`src/rtl/router_input_fifo.sv`:
```
// -----------------------------------------------------------------------------
// router_input_fifo
//
// Purpose:
//   Input buffer for one router port. It is a circular buffer of DEPTH flits
//   with first-word fall-through: the head flit is always visible on flit_out.
//   The type and destination fields of the head flit are decoded alongside it.
//   Every flit popped by the switch allocator returns one credit upstream
//   through a one-cycle credit_out pulse.
//
// Parameters:
//   FLIT_W  flit width in bits (default 32)
//   DEPTH   number of flit entries; must be a power of two, at least 2
//   ADDR_W  destination address width; X in the low half, Y in the high half
//
// Ports:
//   clk           rising-edge clock
//   rst           synchronous active-high reset
//   valid_in      upstream flit valid this cycle
//   flit_in       incoming flit
//   rd_en         switch allocator pops the head flit
//   flit_out      head flit (don't-care while empty)
//   flit_type     flit_out[FLIT_W-1:FLIT_W-3]
//   dst_addr      flit_out[FLIT_W-4:FLIT_W-3-ADDR_W]
//   empty         no flit stored (registered)
//   full          DEPTH flits stored (registered)
//   credit_out    one-cycle pulse after each accepted read
//   overflow_err  sticky flag, set after a write attempt while full
//
// Build option:
//   ROUTER_FIFO_OVF_DETECT_EN  when defined, adds overflow_err and its logic.
// -----------------------------------------------------------------------------
module router_input_fifo #(
  parameter int FLIT_W = 32,
  parameter int DEPTH  = 4,
  parameter int ADDR_W = 4
) (
  input  logic              clk,
  input  logic              rst,
  input  logic              valid_in,
  input  logic [FLIT_W-1:0] flit_in,
  input  logic              rd_en,
  output logic [FLIT_W-1:0] flit_out,
  output logic [2:0]        flit_type,
  output logic [ADDR_W-1:0] dst_addr,
  output logic              empty,
  output logic              full,
  output logic              credit_out
`ifdef ROUTER_FIFO_OVF_DETECT_EN
  ,
  output logic              overflow_err
`endif
);

  localparam int PTR_W = $clog2(DEPTH);
  localparam int CNT_W = PTR_W + 1;
  localparam logic [CNT_W-1:0] DEPTH_CNT = CNT_W'(DEPTH);

  // Storage is never reset: a reset only discards the contents logically by
  // clearing the pointers and occupancy.
  logic [FLIT_W-1:0] mem_q [DEPTH];

  logic [PTR_W-1:0] wr_ptr_q, wr_ptr_d;
  logic [PTR_W-1:0] rd_ptr_q, rd_ptr_d;
  logic [CNT_W-1:0] count_q, count_d;
  logic             empty_q, empty_d;
  logic             full_q, full_d;
  logic             credit_q, credit_d;

  logic wr_accept;
  logic rd_accept;

  // Acceptance uses the registered flags only, so a write into a full FIFO is
  // dropped even when a read frees an entry in the same cycle.
  assign wr_accept = valid_in & ~full_q;
  assign rd_accept = rd_en & ~empty_q;

  always_comb begin
    wr_ptr_d = wr_ptr_q;
    rd_ptr_d = rd_ptr_q;
    count_d  = count_q;

    // DEPTH is a power of two, so the natural pointer rollover is the wrap.
    if (wr_accept) begin
      wr_ptr_d = wr_ptr_q + PTR_W'(1);
    end
    if (rd_accept) begin
      rd_ptr_d = rd_ptr_q + PTR_W'(1);
    end

    unique case ({wr_accept, rd_accept})
      2'b10:   count_d = count_q + CNT_W'(1);
      2'b01:   count_d = count_q - CNT_W'(1);
      default: count_d = count_q;
    endcase

    // Flags come from the next-state occupancy so they are valid in the cycle
    // right after the edge that changes it.
    empty_d  = (count_d == '0);
    full_d   = (count_d == DEPTH_CNT);
    credit_d = rd_accept;
  end

  always_ff @(posedge clk) begin
    if (rst) begin
      wr_ptr_q <= '0;
      rd_ptr_q <= '0;
      count_q  <= '0;
      empty_q  <= 1'b1;
      full_q   <= 1'b0;
      credit_q <= 1'b0;
    end else begin
      wr_ptr_q <= wr_ptr_d;
      rd_ptr_q <= rd_ptr_d;
      count_q  <= count_d;
      empty_q  <= empty_d;
      full_q   <= full_d;
      credit_q <= credit_d;
    end
  end

  // A write cycle coinciding with reset must not land in the array.
  always_ff @(posedge clk) begin
    if (!rst && wr_accept) begin
      mem_q[wr_ptr_q] <= flit_in;
    end
  end

`ifdef ROUTER_FIFO_OVF_DETECT_EN
  logic ovf_q, ovf_d;

  always_comb begin
    ovf_d = ovf_q | (valid_in & full_q);
  end

  always_ff @(posedge clk) begin
    if (rst) begin
      ovf_q <= 1'b0;
    end else begin
      ovf_q <= ovf_d;
    end
  end

  assign overflow_err = ovf_q;
`endif

  // Fall-through head and its decoded header fields.
  assign flit_out   = mem_q[rd_ptr_q];
  assign flit_type  = flit_out[FLIT_W-1 -: 3];
  assign dst_addr   = flit_out[FLIT_W-4 -: ADDR_W];
  assign empty      = empty_q;
  assign full       = full_q;
  assign credit_out = credit_q;

endmodule

```
`config.mk`:
```
export PLATFORM = ihp-sg13g2
export DESIGN_NAME = router_input_fifo
export DESIGN_NICKNAME = d
export VERILOG_FILES = /design/src/rtl/router_input_fifo.sv
export SDC_FILE = /design/constraint.sdc
export NUM_CORES = 1
export LEC_CHECK = 0
export BUFFER_PORTS_ARGS = -buffer_cell sg13g2_buf_2
export CAP_MARGIN = 15
export CELL_PAD_IN_SITES_DETAIL_PLACEMENT = 0
export CELL_PAD_IN_SITES_GLOBAL_PLACEMENT = 1
export CORE_MARGIN = 20
export CORE_UTILIZATION = 55
export CTS_BUF_LIST = sg13g2_buf_4 sg13g2_buf_8
export CTS_CLUSTER_DIAMETER = 40
export DETAILED_ROUTE_END_ITERATION = 10
export MAX_ROUTING_LAYER = Metal4
export PLACE_DENSITY_LB_ADDON = 0.25
export SKIP_LAST_GASP = 1
export SLEW_MARGIN = 20
export SYNTH_ARGS = -nofsm -noshare
export SYNTH_HDL_FRONTEND = slang
export SYNTH_SLANG_ARGS = --single-unit
```
`constraint.sdc`:
```
create_clock -name clk -period 2.7 [get_ports clk]
set_clock_uncertainty 0.2 [all_clocks]
set_input_delay 0.27 -clock clk [delete_from_list [all_inputs] [get_ports clk]]
set_output_delay 0.27 -clock clk [all_outputs]
set_load 0.05 [all_outputs]
```
Word level (Yosys, flattened, before mapping)
Memories as Yosys holds them, arrays and structs flattened. A register that Yosys moved wholly into a read port is not among the register bits. Index checks and enable logic that the tools add are counted. Widths: inputs -> output; s select.

$add $sub $neg: 4. Equality and inequality tests: 3. Mux-type cells: 5. Bitwise operators: 4. Reductions and logical operators: 3.

Operators with widths (number): $pmux 3 s2 (1); $add 2x1->2 const B (2); $mux 2 (2); $add 3x1->3 const B (1); $eq 3x3->1 const B (1); $logic_not 3->1 (1); $sub 3x1->3 const B (1); $and 1x1->1 (2); $eq 2x1->1 const B (1); $eq 2x2->1 const B (1); $mux 1 (2); $not 1->1 (2); $logic_and 1x1->1 (1); $logic_not 1->1 (1).

Register bits: 10. Bits in writable memories: 128. Input bits: 36. Word-level logic and storage cells: 26. Memories kept: 1.

Memories: mem_q (depth 4, width 32, rd ports 1, clocked after memory_dff 1, wr ports 1, line 61) `logic [FLIT_W-1:0] mem_q [DEPTH];`.

Depth between registers and ports, before layout
Gate-level depths: netlist of the first run.

Word-level depth: 5. Mapped depth: 6.

Worst setup path before layout of the first run
OpenSTA, ideal clock, no wires.

Path kind: reg-to-output. From: reg (tool-made name). To: out flit_out[25]. Arrival: 1169 ps. Required time: 2230 ps. Setup slack: 1061 ps. Stages on the path, launching flop included: 5. Cells stage by stage: dfrbpq_1 buf_1 buf_2 mux4_1 buf_1.

RTL lines: end: declaration (line 43) `output logic [FLIT_W-1:0] flit_out,`.

==> results of run 1 <==
per-layer routing:
metal	wire length, um	part of all wire	global-route usage
Metal2	10560	0.57	0.1973
Metal4	93	0.0050	0
Metal3	7907	0.43	0.1176
Metal5	0	0	-
cell type report:
type	instances	share of cell area
timing repair buffer	143	0.1014
tie	140	0.06935
sequential	140	0.4681
clock buffer	49	0.07889
multi-input combinational	204	0.2763
clock inverter	12	0.004458
inverter	4	0.001486
power breakdown:
group	switching [mW]	internal, mW	total (mW)
Sequential	0.213	3.61	3.83
Combinational	0.643	0.633	1.28
Clock	0.663	1.34	2.00
cells in the final DEF (no fill, tap or decap), types with 6 or more instances in the layout:
cell,instances
buf_1,28
dfrbpq_1,140
tiehi,140
dlygate4sd3_1,33
mux2_2,6
mux2_1,122
inv_1,16
buf_8,49
nor2_1,6
buf_2,82
mux4_1,32
through the flow:
stage | worst slack, ns | utilization
final | 0.6137 | 0.7275
after CTS | 0.5553 | 0.7275
after global placement | 0.8413 | 0.6401
after global routing | 0.4967 | 0.7275
after detailed placement | 0.8281 | 0.6401
after floorplan | 1.061 | -
flip-flops by register name, indices dropped and copies added (netlist names), named ones only:
register	count
count_q	3
credit_out	1
empty	1
full	1
mem_q	128
rd_ptr_q	2
wr_ptr_q	2
worst max-delay path, stage by stage, from the launching register on:
cell and delay, ns:
dfrbpq_1 0.32, buf_2 0.28, buf_2 0.28, mux4_1 0.30, buf_2 0.15
cell families (layout without fill, tap and decap cells):
| group | Yosys count | after routing | synth area share |
|---|---|---|---|
| flops | 140 | 140 | 0.6000 |
| xor+xnor | 5 | 5 | 0.006349 |
| buf+inv | 41 | 208 | 0.04524 |
| simple gates | 30 | 30 | 0.02921 |
| other cells | 1 | 140 | 0.0006349 |
| mux | 160 | 160 | 0.3108 |
| compound gates | 9 | 9 | 0.007778 |
what timing repair did:
item	4_1_cts	5_1_grt
hold endpoints to repair	129	0
hold buffers	33	0
setup buffers	0	0
worst min path at each step:
stage,slack [ns],cells past startpoint,endpoint
2_1_floorplan,0.1,1,mem_q[1][10]$_DFFE_PP_
3_3_place_gp,0.10,2,count_q[1]$_SDFF_PP0_
3_5_place_dp,0.1,2,count_q[1]$_SDFF_PP0_
4_1_cts,0.02,3,credit_out$_SDFF_PP0_
5_1_grt,0.04,3,credit_out$_SDFF_PP0_
6_report,0.04,3,credit_out$_SDFF_PP0_
==> metrics.log, run 1 <==
INFO  metric grt_pass1_wl = 29.46 mm
INFO  metric transition_time_of_the_tightest_slew_check_pin = 0.4557 ns
INFO  metric clk_latency = 0.30 ns
INFO  metric path_class_of_the_lowest_slack_min_delay_path = input pin to register
INFO  metric synth_top_cell_by_area = dfrbpq_1
INFO  metric drt_first_pass_iters = 4
INFO  metric placement.cell_area = 12890 um^2
INFO  metric regArea = 6858 um^2
INFO  metric share_of_final_layout_standard_cells_stronger_than_drive_strength_1 = 0.2038
INFO  metric die_area = 33920 um^2
INFO  metric clockBufferDepth = 3
INFO  metric r2r_end = mem_q[1][25]$_DFFE_PP_
INFO  metric max_fanout_violation_count = 1
INFO  metric fin_tns_setup = 0 ns
INFO  metric min_tclk_post_route = 2.086 ns
INFO  metric yosys-top-cells-area = dfrbpq_1, mux2_1, mux4_1
INFO  metric setup_viol_count_final = 0
INFO  metric path_class = register to output port
INFO  metric cts_tree = done
INFO  metric setup_repair_after_global_routing_missed_its_margin = false
INFO  metric synth_top_cells_by_count = dfrbpq_1, mux2_1, mux4_1
INFO  metric pin_count_of_the_biggest_net_entering_global_routing = 17
INFO  metric ys_types = 29
INFO  metric synthesis.area_per_instance = 29.61 um^2
INFO  metric ys.flop_type = dfrbpq_1
INFO  metric wl_per_cell = 26.82 um
INFO  metric clk_transition_reported_paths = 0.03 ns
INFO  metric antenna_cells = 0
INFO  metric std_cell_rows = 37
INFO  metric n_fill_cell = 784
INFO  metric worst_ep_arrival_time = 1.62 ns
INFO  metric route.final.wire_length = 18.56 mm
INFO  metric h-tree-depth = 5
INFO  metric detail_route.vias_per_cell = 5.308
INFO  metric run_status = complete, but fails checks
INFO  metric crit_end = flit_out[17]
INFO  metric drc = 0
INFO  metric die_w = 184.2 um
INFO  metric yosys_warnings = 1
INFO  metric multiInputGateArea = 4048 um^2
INFO  metric power.density = 484.9 nW/um^2
INFO  metric endpoint_kind = output port
INFO  metric num_vias = 3673
INFO  metric vdd.ir_drop.worst = 5.257 mV
INFO  metric slew_headroom = 0.8183
INFO  metric worstPathRequired = 2.23 ns
INFO  metric globalplace.congestion = 0.6251
INFO  metric report.power.total = 7.104 mW
INFO  metric dp_hpwl = 13.48 mm
INFO  metric fin_worst_hold_slack = 0.03540 ns
INFO  metric yosysMostFrequentCell = dfrbpq_1
INFO  metric dp_cells = 598
INFO  metric register_to_register_setup_slack = 1.06 ns
INFO  metric number_of_cells_on_the_worst_reg_to_reg_path = 4
INFO  metric tapcell.inserted = 0
INFO  metric drt_iter0_drc = 133
INFO  metric hold_violations = 0
INFO  metric tritoncts.num_buffers = 49
INFO  metric maxSlewViolCount = 0
INFO  metric number_of_synthesized_register_bits = 140
INFO  metric clock_sink_count = 140
INFO  metric clk_root_buffer_cell = buf_8
INFO  metric post_synth_inst_count = 386
INFO  metric die_h = 184.2 um
INFO  metric maxClockFrequency = 479.3 MHz
INFO  metric timing.hold.worst.start = rd_en
INFO  metric global_route.usage.total = 0.1061
INFO  metric synth-seq-area-share = 0.6000
INFO  metric core = 20140 um^2
INFO  metric leakagePower = 467.4 nW
INFO  metric globalRouteOverflowTotal = 0
INFO  metric final_cell_count_no_fill = 692
INFO  metric violations = max-fanout violations
INFO  metric route.antenna.remaining_nets = 0
INFO  metric cap_viol_max_count = 0
INFO  metric final_nets = 718
INFO  metric pin_count = 78
INFO  metric synth_top_area_share = 0.6000
INFO  metric first_global_vias = 4279
INFO  metric period_share = 0.7727
INFO  metric critical_path_maximum_fanout = 8
INFO  metric netlist_area = 11430 um^2
INFO  metric areaGrowthSynthToFinish = 28.17%
INFO  metric ctsResizeCount = 0
INFO  metric initial_utilization = 0.5676
INFO  metric worst_setup_path_start_kind = register
INFO  metric port_buffers = 77
INFO  metric finalInstanceArea = 14650 um^2
INFO  metric r2r_start = full$_SDFF_PP0_
INFO  metric grt_antenna_before_repair = 0
Note: power is estimated with default switching activity, not from simulation.
==> inputs of run 2 (changes only) <==
Settings changed: CORE_UTILIZATION 55 to 46.
Clock period 2.7 ns to 1.71 ns, I/O delays scaled along.
==> run 2 against run 1 <==
The run still ends with max-fanout violations unresolved; sequential power is 57% higher; clock-buffer cell count stayed put; sequential share of layout area is 0.42 points lower; critical path depth is 1 lower; first-iteration DRC count is 8.3% lower; worst hold slack worse by 0.014 ns; die area is 15% higher; total power is 58% higher; register-to-register slack worse by 0.85 ns; routed wire length is 1.1% higher; utilization is 11 points lower; largest power group unchanged; highest routed layer unchanged.
==> metrics.log, run 2 (same netlist as run 1, synthesis figures left out) <==
INFO  metric die_w = 197.6 um (was 184.2 um)
INFO  metric clk_latency = 0.30 ns (about the same)
INFO  metric fin_tns_setup = 0 ns (unchanged)
INFO  metric wl_per_cell = 26.81 um (was 26.82 um)
INFO  metric pin_count = 78 (unchanged)
INFO  metric port_buffers = 77 (unchanged)
INFO  metric number_of_cells_on_the_worst_reg_to_reg_path = 5 (was 4)
INFO  metric drt_iter0_drc = 122 (was 133)
INFO  metric path_class_of_the_lowest_slack_min_delay_path = input pin to register (unchanged)
INFO  metric power.share.sequential = 0.537 (was 0.539)
INFO  metric pin_count_of_the_biggest_net_entering_global_routing = 17 (unchanged)
INFO  metric post_route_core_utilization = 0.6210 (was 0.7275)
INFO  metric detail_route.vias_per_cell = 5.280 (was 5.308)
INFO  metric multiInputGateArea = 4048 um^2 (unchanged)
INFO  metric vdd.ir_drop.worst = 10.51 mV (was 5.257 mV)
INFO  metric worst_setup_path_start_kind = register (unchanged)
INFO  metric num_vias = 3696 (was 3673)
INFO  metric hold_violations = 0 (unchanged)
INFO  metric reg_top3 = mem_q (128), count_q (3) (unchanged)
INFO  metric drc = 0 (unchanged)
INFO  metric max_fanout_violation_count = 1 (unchanged)
INFO  metric std_cell_rows = 40 (was 37)
INFO  metric final_cell_count_no_fill = 700 (was 692)
INFO  metric globalplace.congestion = 0.6463 (was 0.6251)
INFO  metric dp_hpwl = 13.69 mm (was 13.48 mm)
INFO  metric leakagePower = 677.4 nW (was 467.4 nW)
INFO  metric switching_share = 0.2138 (about the same)
INFO  metric run_status = complete, but fails checks (unchanged)
INFO  metric r2r_end = mem_q[1][6]$_DFFE_PP_ (was mem_q[1][25]$_DFFE_PP_)
INFO  metric transition_time_of_the_tightest_slew_check_pin = 0.3086 ns (was 0.4557 ns)
INFO  metric tritoncts.num_buffers = 49 (unchanged)
INFO  metric maxSlewViolCount = 0 (unchanged)
INFO  metric areaGrowthSynthToFinish = 29.33% (was 28.17%)
INFO  metric layout.cells.most_common_list = dfrbpq_1, tiehi, mux2_1 (unchanged)
INFO  metric grt_pass1_wl = 29.24 mm (was 29.46 mm)
INFO  metric fin_ws = 0.1123 ns (was 0.6137 ns)
INFO  metric die_h = 197.6 um (was 184.2 um)
INFO  metric power.net_switching = 2.402 mW (was 1.519 mW)
INFO  metric route.antenna.remaining_nets = 0 (unchanged)
INFO  metric n_fill_cell = 1133 (was 784)
INFO  metric regArea = 6858 um^2 (unchanged)
INFO  metric final_nets = 726 (was 718)
INFO  metric die_area = 39060 um^2 (was 33920 um^2)
INFO  metric max_flop_register = mem_q (unchanged)
INFO  metric path_class = register to output port (unchanged)
INFO  metric power.share.combinational = 0.182 (was 0.180)
INFO  metric clk_transition_reported_paths = 0.03 ns (about the same)
INFO  metric setup_viol_count_final = 0 (unchanged)
INFO  metric initial_utilization = 0.4802 (was 0.5676)
INFO  metric power.density = 760.0 nW/um^2 (was 484.9 nW/um^2)
INFO  metric critical_path_maximum_fanout = 7 (was 8)
INFO  metric clock_sink_count = 140 (unchanged)
INFO  metric power_report.internal_total = 8.833 mW (was 5.585 mW)
INFO  metric first_global_vias = 4322 (was 4279)
INFO  metric globalRouteOverflowTotal = 0 (unchanged)
INFO  metric clkPwrFrac = 0.282 (about the same)
INFO  metric grt_antenna_before_repair = 0 (unchanged)
INFO  metric violations = max-fanout violations (unchanged)
INFO  metric drt_first_pass_iters = 4 (unchanged)
INFO  metric cts_tree = done (unchanged)
INFO  metric dp_cells = 605 (was 598)
INFO  metric fin_worst_hold_slack = 0.02170 ns (was 0.03540 ns)
INFO  metric h-tree-depth = 5 (unchanged)
INFO  metric largest_register_ffs = 128 (unchanged)
INFO  metric worstPathRequired = 1.34 ns (was 2.23 ns)
INFO  metric crit_end = flit_out[12] (was flit_out[17])
INFO  metric timing.hold.worst.start = valid_in (was rd_en)
INFO  metric maxClockFrequency = 625.9 MHz
INFO  metric share_of_final_layout_standard_cells_stronger_than_drive_strength_1 = 0.2186 (was 0.2038)
INFO  metric global_route.usage.total = 0.09194 (was 0.1061)
INFO  metric dp_slack = 0.1970 ns (was 0.8281 ns)
INFO  metric core = 23800 um^2 (was 20140 um^2)
INFO  metric antenna_cells = 0 (unchanged)
INFO  metric worst_ep_arrival_time = 1.23 ns (was 1.62 ns)
INFO  metric min_tclk_post_route = 1.598 ns
INFO  metric cap_viol_max_count = 0 (unchanged)
INFO  metric period_share = 0.9343
INFO  metric register_to_register_setup_slack = 0.21 ns (was 1.06 ns)
INFO  metric clockBufferDepth = 3 (unchanged)
INFO  metric r2r_start = full$_SDFF_PP0_ (unchanged)
INFO  metric endpoint_kind = output port (unchanged)
INFO  metric setup_repair_after_global_routing_missed_its_margin = false (unchanged)
INFO  metric route.final.wire_length = 18.77 mm (was 18.56 mm)
INFO  metric tapcell.inserted = 0 (unchanged)
INFO  metric slew_headroom = 0.8769 (was 0.8183)
INFO  metric clk_root_buffer_cell = buf_8 (unchanged)
run 2: final cells by class:
type | instances | area share
Clock buffer | 49 | 0.07818
Tie cell | 140 | 0.06873
Sequential cell | 140 | 0.4639
Multi-Input combinational cell | 204 | 0.2738
Timing Repair Buffer | 151 | 0.1095
Clock inverter | 12 | 0.004418
Inverter | 4 | 0.001473
run 2: worst max-delay path, cell delays in order (launching register included):
cell,delay (ns)
dfrbpq_1,0.29
buf_1,0.28
mux4_1,0.21
buf_2,0.15
run 2: what timing repair did:
action                     CTS  global route
resized for setup            0             2
hold endpoints to repair   139             0
hold buffers                34             0
setup endpoints to repair    0             3
setup buffers                0             0
run 2: how the worst min path moves through the flow:
stage / endpoint / slack (ns) / cells past startpoint
after floorplan: mem_q[1][10]$_DFFE_PP_ / 0.1 / 1
after global placement: count_q[1]$_SDFF_PP0_ / 0.10 / 2
after detailed placement: count_q[1]$_SDFF_PP0_ / 0.11 / 2
after CTS: wr_ptr_q[1]$_SDFFE_PP0P_ / 0.002 / 4
after global routing: wr_ptr_q[1]$_SDFFE_PP0P_ / 0.001 / 4
final: wr_ptr_q[1]$_SDFFE_PP0P_ / 0.02 / 4
run 2: power groups by stage:
stage / sequential (mW) / combinational, mW / clock, mW
after floorplan: 5.94 / 1.61 / 0
after global placement: 6.03 / 1.99 / 0
after detailed placement: 6.07 / 2.01 / 0
after CTS: 6.04 / 2.07 / 3.21
after global routing: 6.10 / 2.19 / 3.37
final: 6.03 / 2.04 / 3.16
run 2: routing by layer:
| metal | wire length (um) | vias up | GRT usage |
|---|---|---|---|
| Metal5 | 0 | - | - |
| Metal4 | 32 | 0 | 0 |
| Metal3 | 8559 | 9 | 0.1096 |
| Metal2 | 10180 | 1638 | 0.1611 |
| Metal1 | - | 2049 | - |
run 2: through the flow:
step | total power, mW | instance area [um^2]
2_1_floorplan | 7.551 | 12440
3_3_place_gp | 8.023 | 13000
3_5_place_dp | 8.080 | 13000
4_1_cts | 11.32 | 14780
5_1_grt | 11.66 | 14780
6_report | 11.24 | 14780
==> inputs of run 3 (changes only) <==
Settings changed: RECOVER_POWER from default to 50.
==> run 3 against run 2 <==
The run still ends with max-fanout violations unresolved; global-route usage did not move; sequential cell count did not move; worst hold slack improved by 0.080 ns; non-clock buffer count did not move; setup slack got worse by 0.019 ns; via count barely moved; die area did not move; register-to-register slack got worse by 0.08 ns; cell area fell by 0.11%; final cell count did not move; sequential share of layout area rose by 0.051 points; critical path type is now input pin to register; critical endpoint is now mem_q[3][6]$_DFFE_PP_.
==> metrics.log, run 3 (same netlist as run 1, synthesis figures left out) <==
INFO  metric globalRouteOverflowTotal = 0 (unchanged)
INFO  metric routed-wl-metal3 = 8.593 mm (was 8.559 mm)
INFO  metric worst_path_largest_cell_delay = 0.36 ns (was 0.29 ns)
INFO  metric clk_transition_reported_paths = 0.03 ns (about the same)
INFO  metric maxSlewViolCount = 0 (unchanged)
INFO  metric power.share.sequential = 0.537 (about the same)
INFO  metric power.share.combinational = 0.182 (about the same)
INFO  metric power_report.internal_total = 8.830 mW (was 8.833 mW)
INFO  metric switching_share = 0.2138 (about the same)
INFO  metric endpoint_kind = register (was output port)
INFO  metric wl_per_cell = 26.82 um (was 26.81 um)
INFO  metric global_route.usage.total = 0.09194 (unchanged)
INFO  metric violations = max-fanout violations (unchanged)
INFO  metric grt_antenna_before_repair = 0 (unchanged)
INFO  metric min_tclk_post_route = 1.617 ns (was 1.598 ns)
INFO  metric clk_latency = 0.30 ns (about the same)
INFO  metric power.net_switching = 2.401 mW (was 2.402 mW)
INFO  metric drt_iter0_drc = 125 (was 122)
INFO  metric critical_path_maximum_fanout = 8 (was 7)
INFO  metric route.final.wire_length = 18.78 mm (was 18.77 mm)
INFO  metric largest_register_ffs = 128 (unchanged)
INFO  metric slew_headroom = 0.8739 (was 0.8769)
INFO  metric core = 23800 um^2 (unchanged)
INFO  metric setup_repair_after_global_routing_missed_its_margin = false (unchanged)
INFO  metric grt_pass1_wl = 29.24 mm (unchanged)
INFO  metric worst_setup_path_start_kind = input pin (was register)
INFO  metric num_vias = 3698 (was 3696)
INFO  metric final_nets = 726 (unchanged)
INFO  metric maxClockFrequency = 618.5 MHz (was 625.9 MHz)
INFO  metric vdd.ir_drop.worst = 10.51 mV (about the same)
INFO  metric transition_time_of_the_tightest_slew_check_pin = 0.3161 ns (was 0.3086 ns)
INFO  metric port_buffers = 77 (unchanged)
INFO  metric crit_slowest_cell = dlygate4sd3_1 (was dfrbpq_1)
INFO  metric tritoncts.num_buffers = 49 (unchanged)
INFO  metric path_class_of_the_lowest_slack_min_delay_path = input pin to register (unchanged)
INFO  metric share_of_final_layout_standard_cells_stronger_than_drive_strength_1 = 0.2086 (was 0.2186)
INFO  metric std_cell_rows = 40 (unchanged)
INFO  metric pin_count = 78 (unchanged)
INFO  metric cap_viol_max_count = 0 (unchanged)
INFO  metric die_h = 197.6 um (unchanged)
INFO  metric route.antenna.remaining_nets = 0 (unchanged)
INFO  metric hold_violations = 0 (unchanged)
INFO  metric die_w = 197.6 um (unchanged)
INFO  metric pin_count_of_the_biggest_net_entering_global_routing = 17 (unchanged)
INFO  metric worst_ep_arrival_time = 1.60 ns (was 1.23 ns)
INFO  metric metal4WireLength = 27 um (was 32 um)
INFO  metric antenna_cells = 0 (unchanged)
INFO  metric reg_top3 = mem_q (128), count_q (3) (unchanged)
INFO  metric max_flop_register = mem_q (unchanged)
INFO  metric power.density = 760.6 nW/um^2 (was 760.0 nW/um^2)
INFO  metric clock_sink_count = 140 (unchanged)
INFO  metric detail_route.vias_per_cell = 5.283 (was 5.280)
INFO  metric dp_hpwl = 13.69 mm (unchanged)
INFO  metric initial_utilization = 0.4802 (unchanged)
INFO  metric areaGrowthSynthToFinish = 29.19% (was 29.33%)
INFO  metric routedLengthmetal2 = 10.15 mm (was 10.18 mm)
INFO  metric fin_tns_setup = 0 ns (unchanged)
INFO  metric worstPathRequired = 1.69 ns (was 1.34 ns)
INFO  metric drt_first_pass_iters = 4 (unchanged)
INFO  metric globalplace.congestion = 0.6463 (unchanged)
INFO  metric path_class = input pin to register (was register to output port)
INFO  metric cell_chain_of_the_critical_path = dlygate4sd3_1 > buf_2 > buf_1 > inv_1 > nand4_1 > buf_1 > buf_2 > mux2_1 (was buf_1 > mux4_1 > buf_2)
INFO  metric cts_tree = done (unchanged)
INFO  metric leakagePower = 678.0 nW (was 677.4 nW)
INFO  metric setup_viol_count_final = 0 (unchanged)
INFO  metric n_fill_cell = 1135 (was 1133)
INFO  metric period_share = 0.9454 (was 0.9343)
INFO  metric drc = 0 (unchanged)
INFO  metric clk_root_buffer_cell = buf_8 (unchanged)
INFO  metric clkPwrFrac = 0.282 (about the same)
INFO  metric h-tree-depth = 5 (unchanged)
INFO  metric tapcell.inserted = 0 (unchanged)
INFO  metric fin_worst_hold_slack = 0.1015 ns (was 0.02170 ns)
INFO  metric run_status = complete, but fails checks (unchanged)
INFO  metric max_fanout_violation_count = 1 (unchanged)
INFO  metric clockBufferDepth = 3 (unchanged)
INFO  metric first_global_vias = 4322 (unchanged)
INFO  metric layout.cells.most_common_list = dfrbpq_1, tiehi, mux2_1 (unchanged)
INFO  metric die_area = 39060 um^2 (unchanged)
run 3: critical path, delay by kind of cell:
family	cells	cell delay [ns]
and+or+nand+nor	1	0.17
muxes	1	0.16
buffers and inverters	6	1.09
run 3: layout make-up:
class | instances | area (um^2) | area share
flip-flops and latches | 140 | 6858 | 0.4644
multi-input cells | 204 | 4042 | 0.2737
repair buffers | 151 | 1608 | 0.1089
clock buffers | 49 | 1156 | 0.07826
tie cells | 140 | 1016 | 0.06880
clock inverters | 12 | 65.32 | 0.004423
inverters | 4 | 21.77 | 0.001474
run 3: power groups by stage:
stage | Combinational [mW] | Clock [mW] | Sequential (mW)
finish | 2.04 | 3.16 | 6.03
global route | 2.18 | 3.37 | 6.10
CTS | 2.07 | 3.21 | 6.04
detailed placement | 2.01 | 0 | 6.07
global placement | 1.99 | 0 | 6.03
floorplan | 1.61 | 0 | 5.94
run 3: final timing paths:
kind	slack, ns	depth (start not counted)	end	startpoint
setup / recovery	0.09	8	mem_q[3][6]$_DFFE_PP_	rst
hold / removal	0.10	4	wr_ptr_q[1]$_SDFFE_PP0P_	valid_in
setup reg to reg	0.13	5	mem_q[1][6]$_DFFE_PP_	full$_SDFF_PP0_
hold reg to reg	0.11	2	count_q[1]$_SDFF_PP0_	count_q[1]$_SDFF_PP0_
run 3: per-stage QoR:
step,cells,utilization,power (mW),setup WS [ns],instance area (um^2)
after floorplan,525,-,7.551,0.1701,12440
after global placement,605,0.5463,8.023,0.2218,13000
after detailed placement,605,0.5463,8.080,0.1970,13000
after CTS,700,0.6209,11.32,0.05350,14780
after global routing,700,0.6204,11.66,0.004694,14770
final,700,0.6204,11.23,0.09331,14770
run 3: repair_timing:
| item | 4_1_cts | 5_1_grt |
|---|---|---|
| setup endpoints to repair | 0 | 3 |
| resized for setup | 0 | 2 |
| hold buffers | 34 | 0 |
| hold endpoints to repair | 139 | 0 |
| setup buffers | 0 | 0 |
run 3: metal layers:
layer	GRT usage	up-vias	part of all wire
Metal5	-	-	0
Metal4	0	0	0.0014
Metal3	0.1096	7	0.46
Metal2	0.1611	1645	0.54
Metal1	-	2046	-
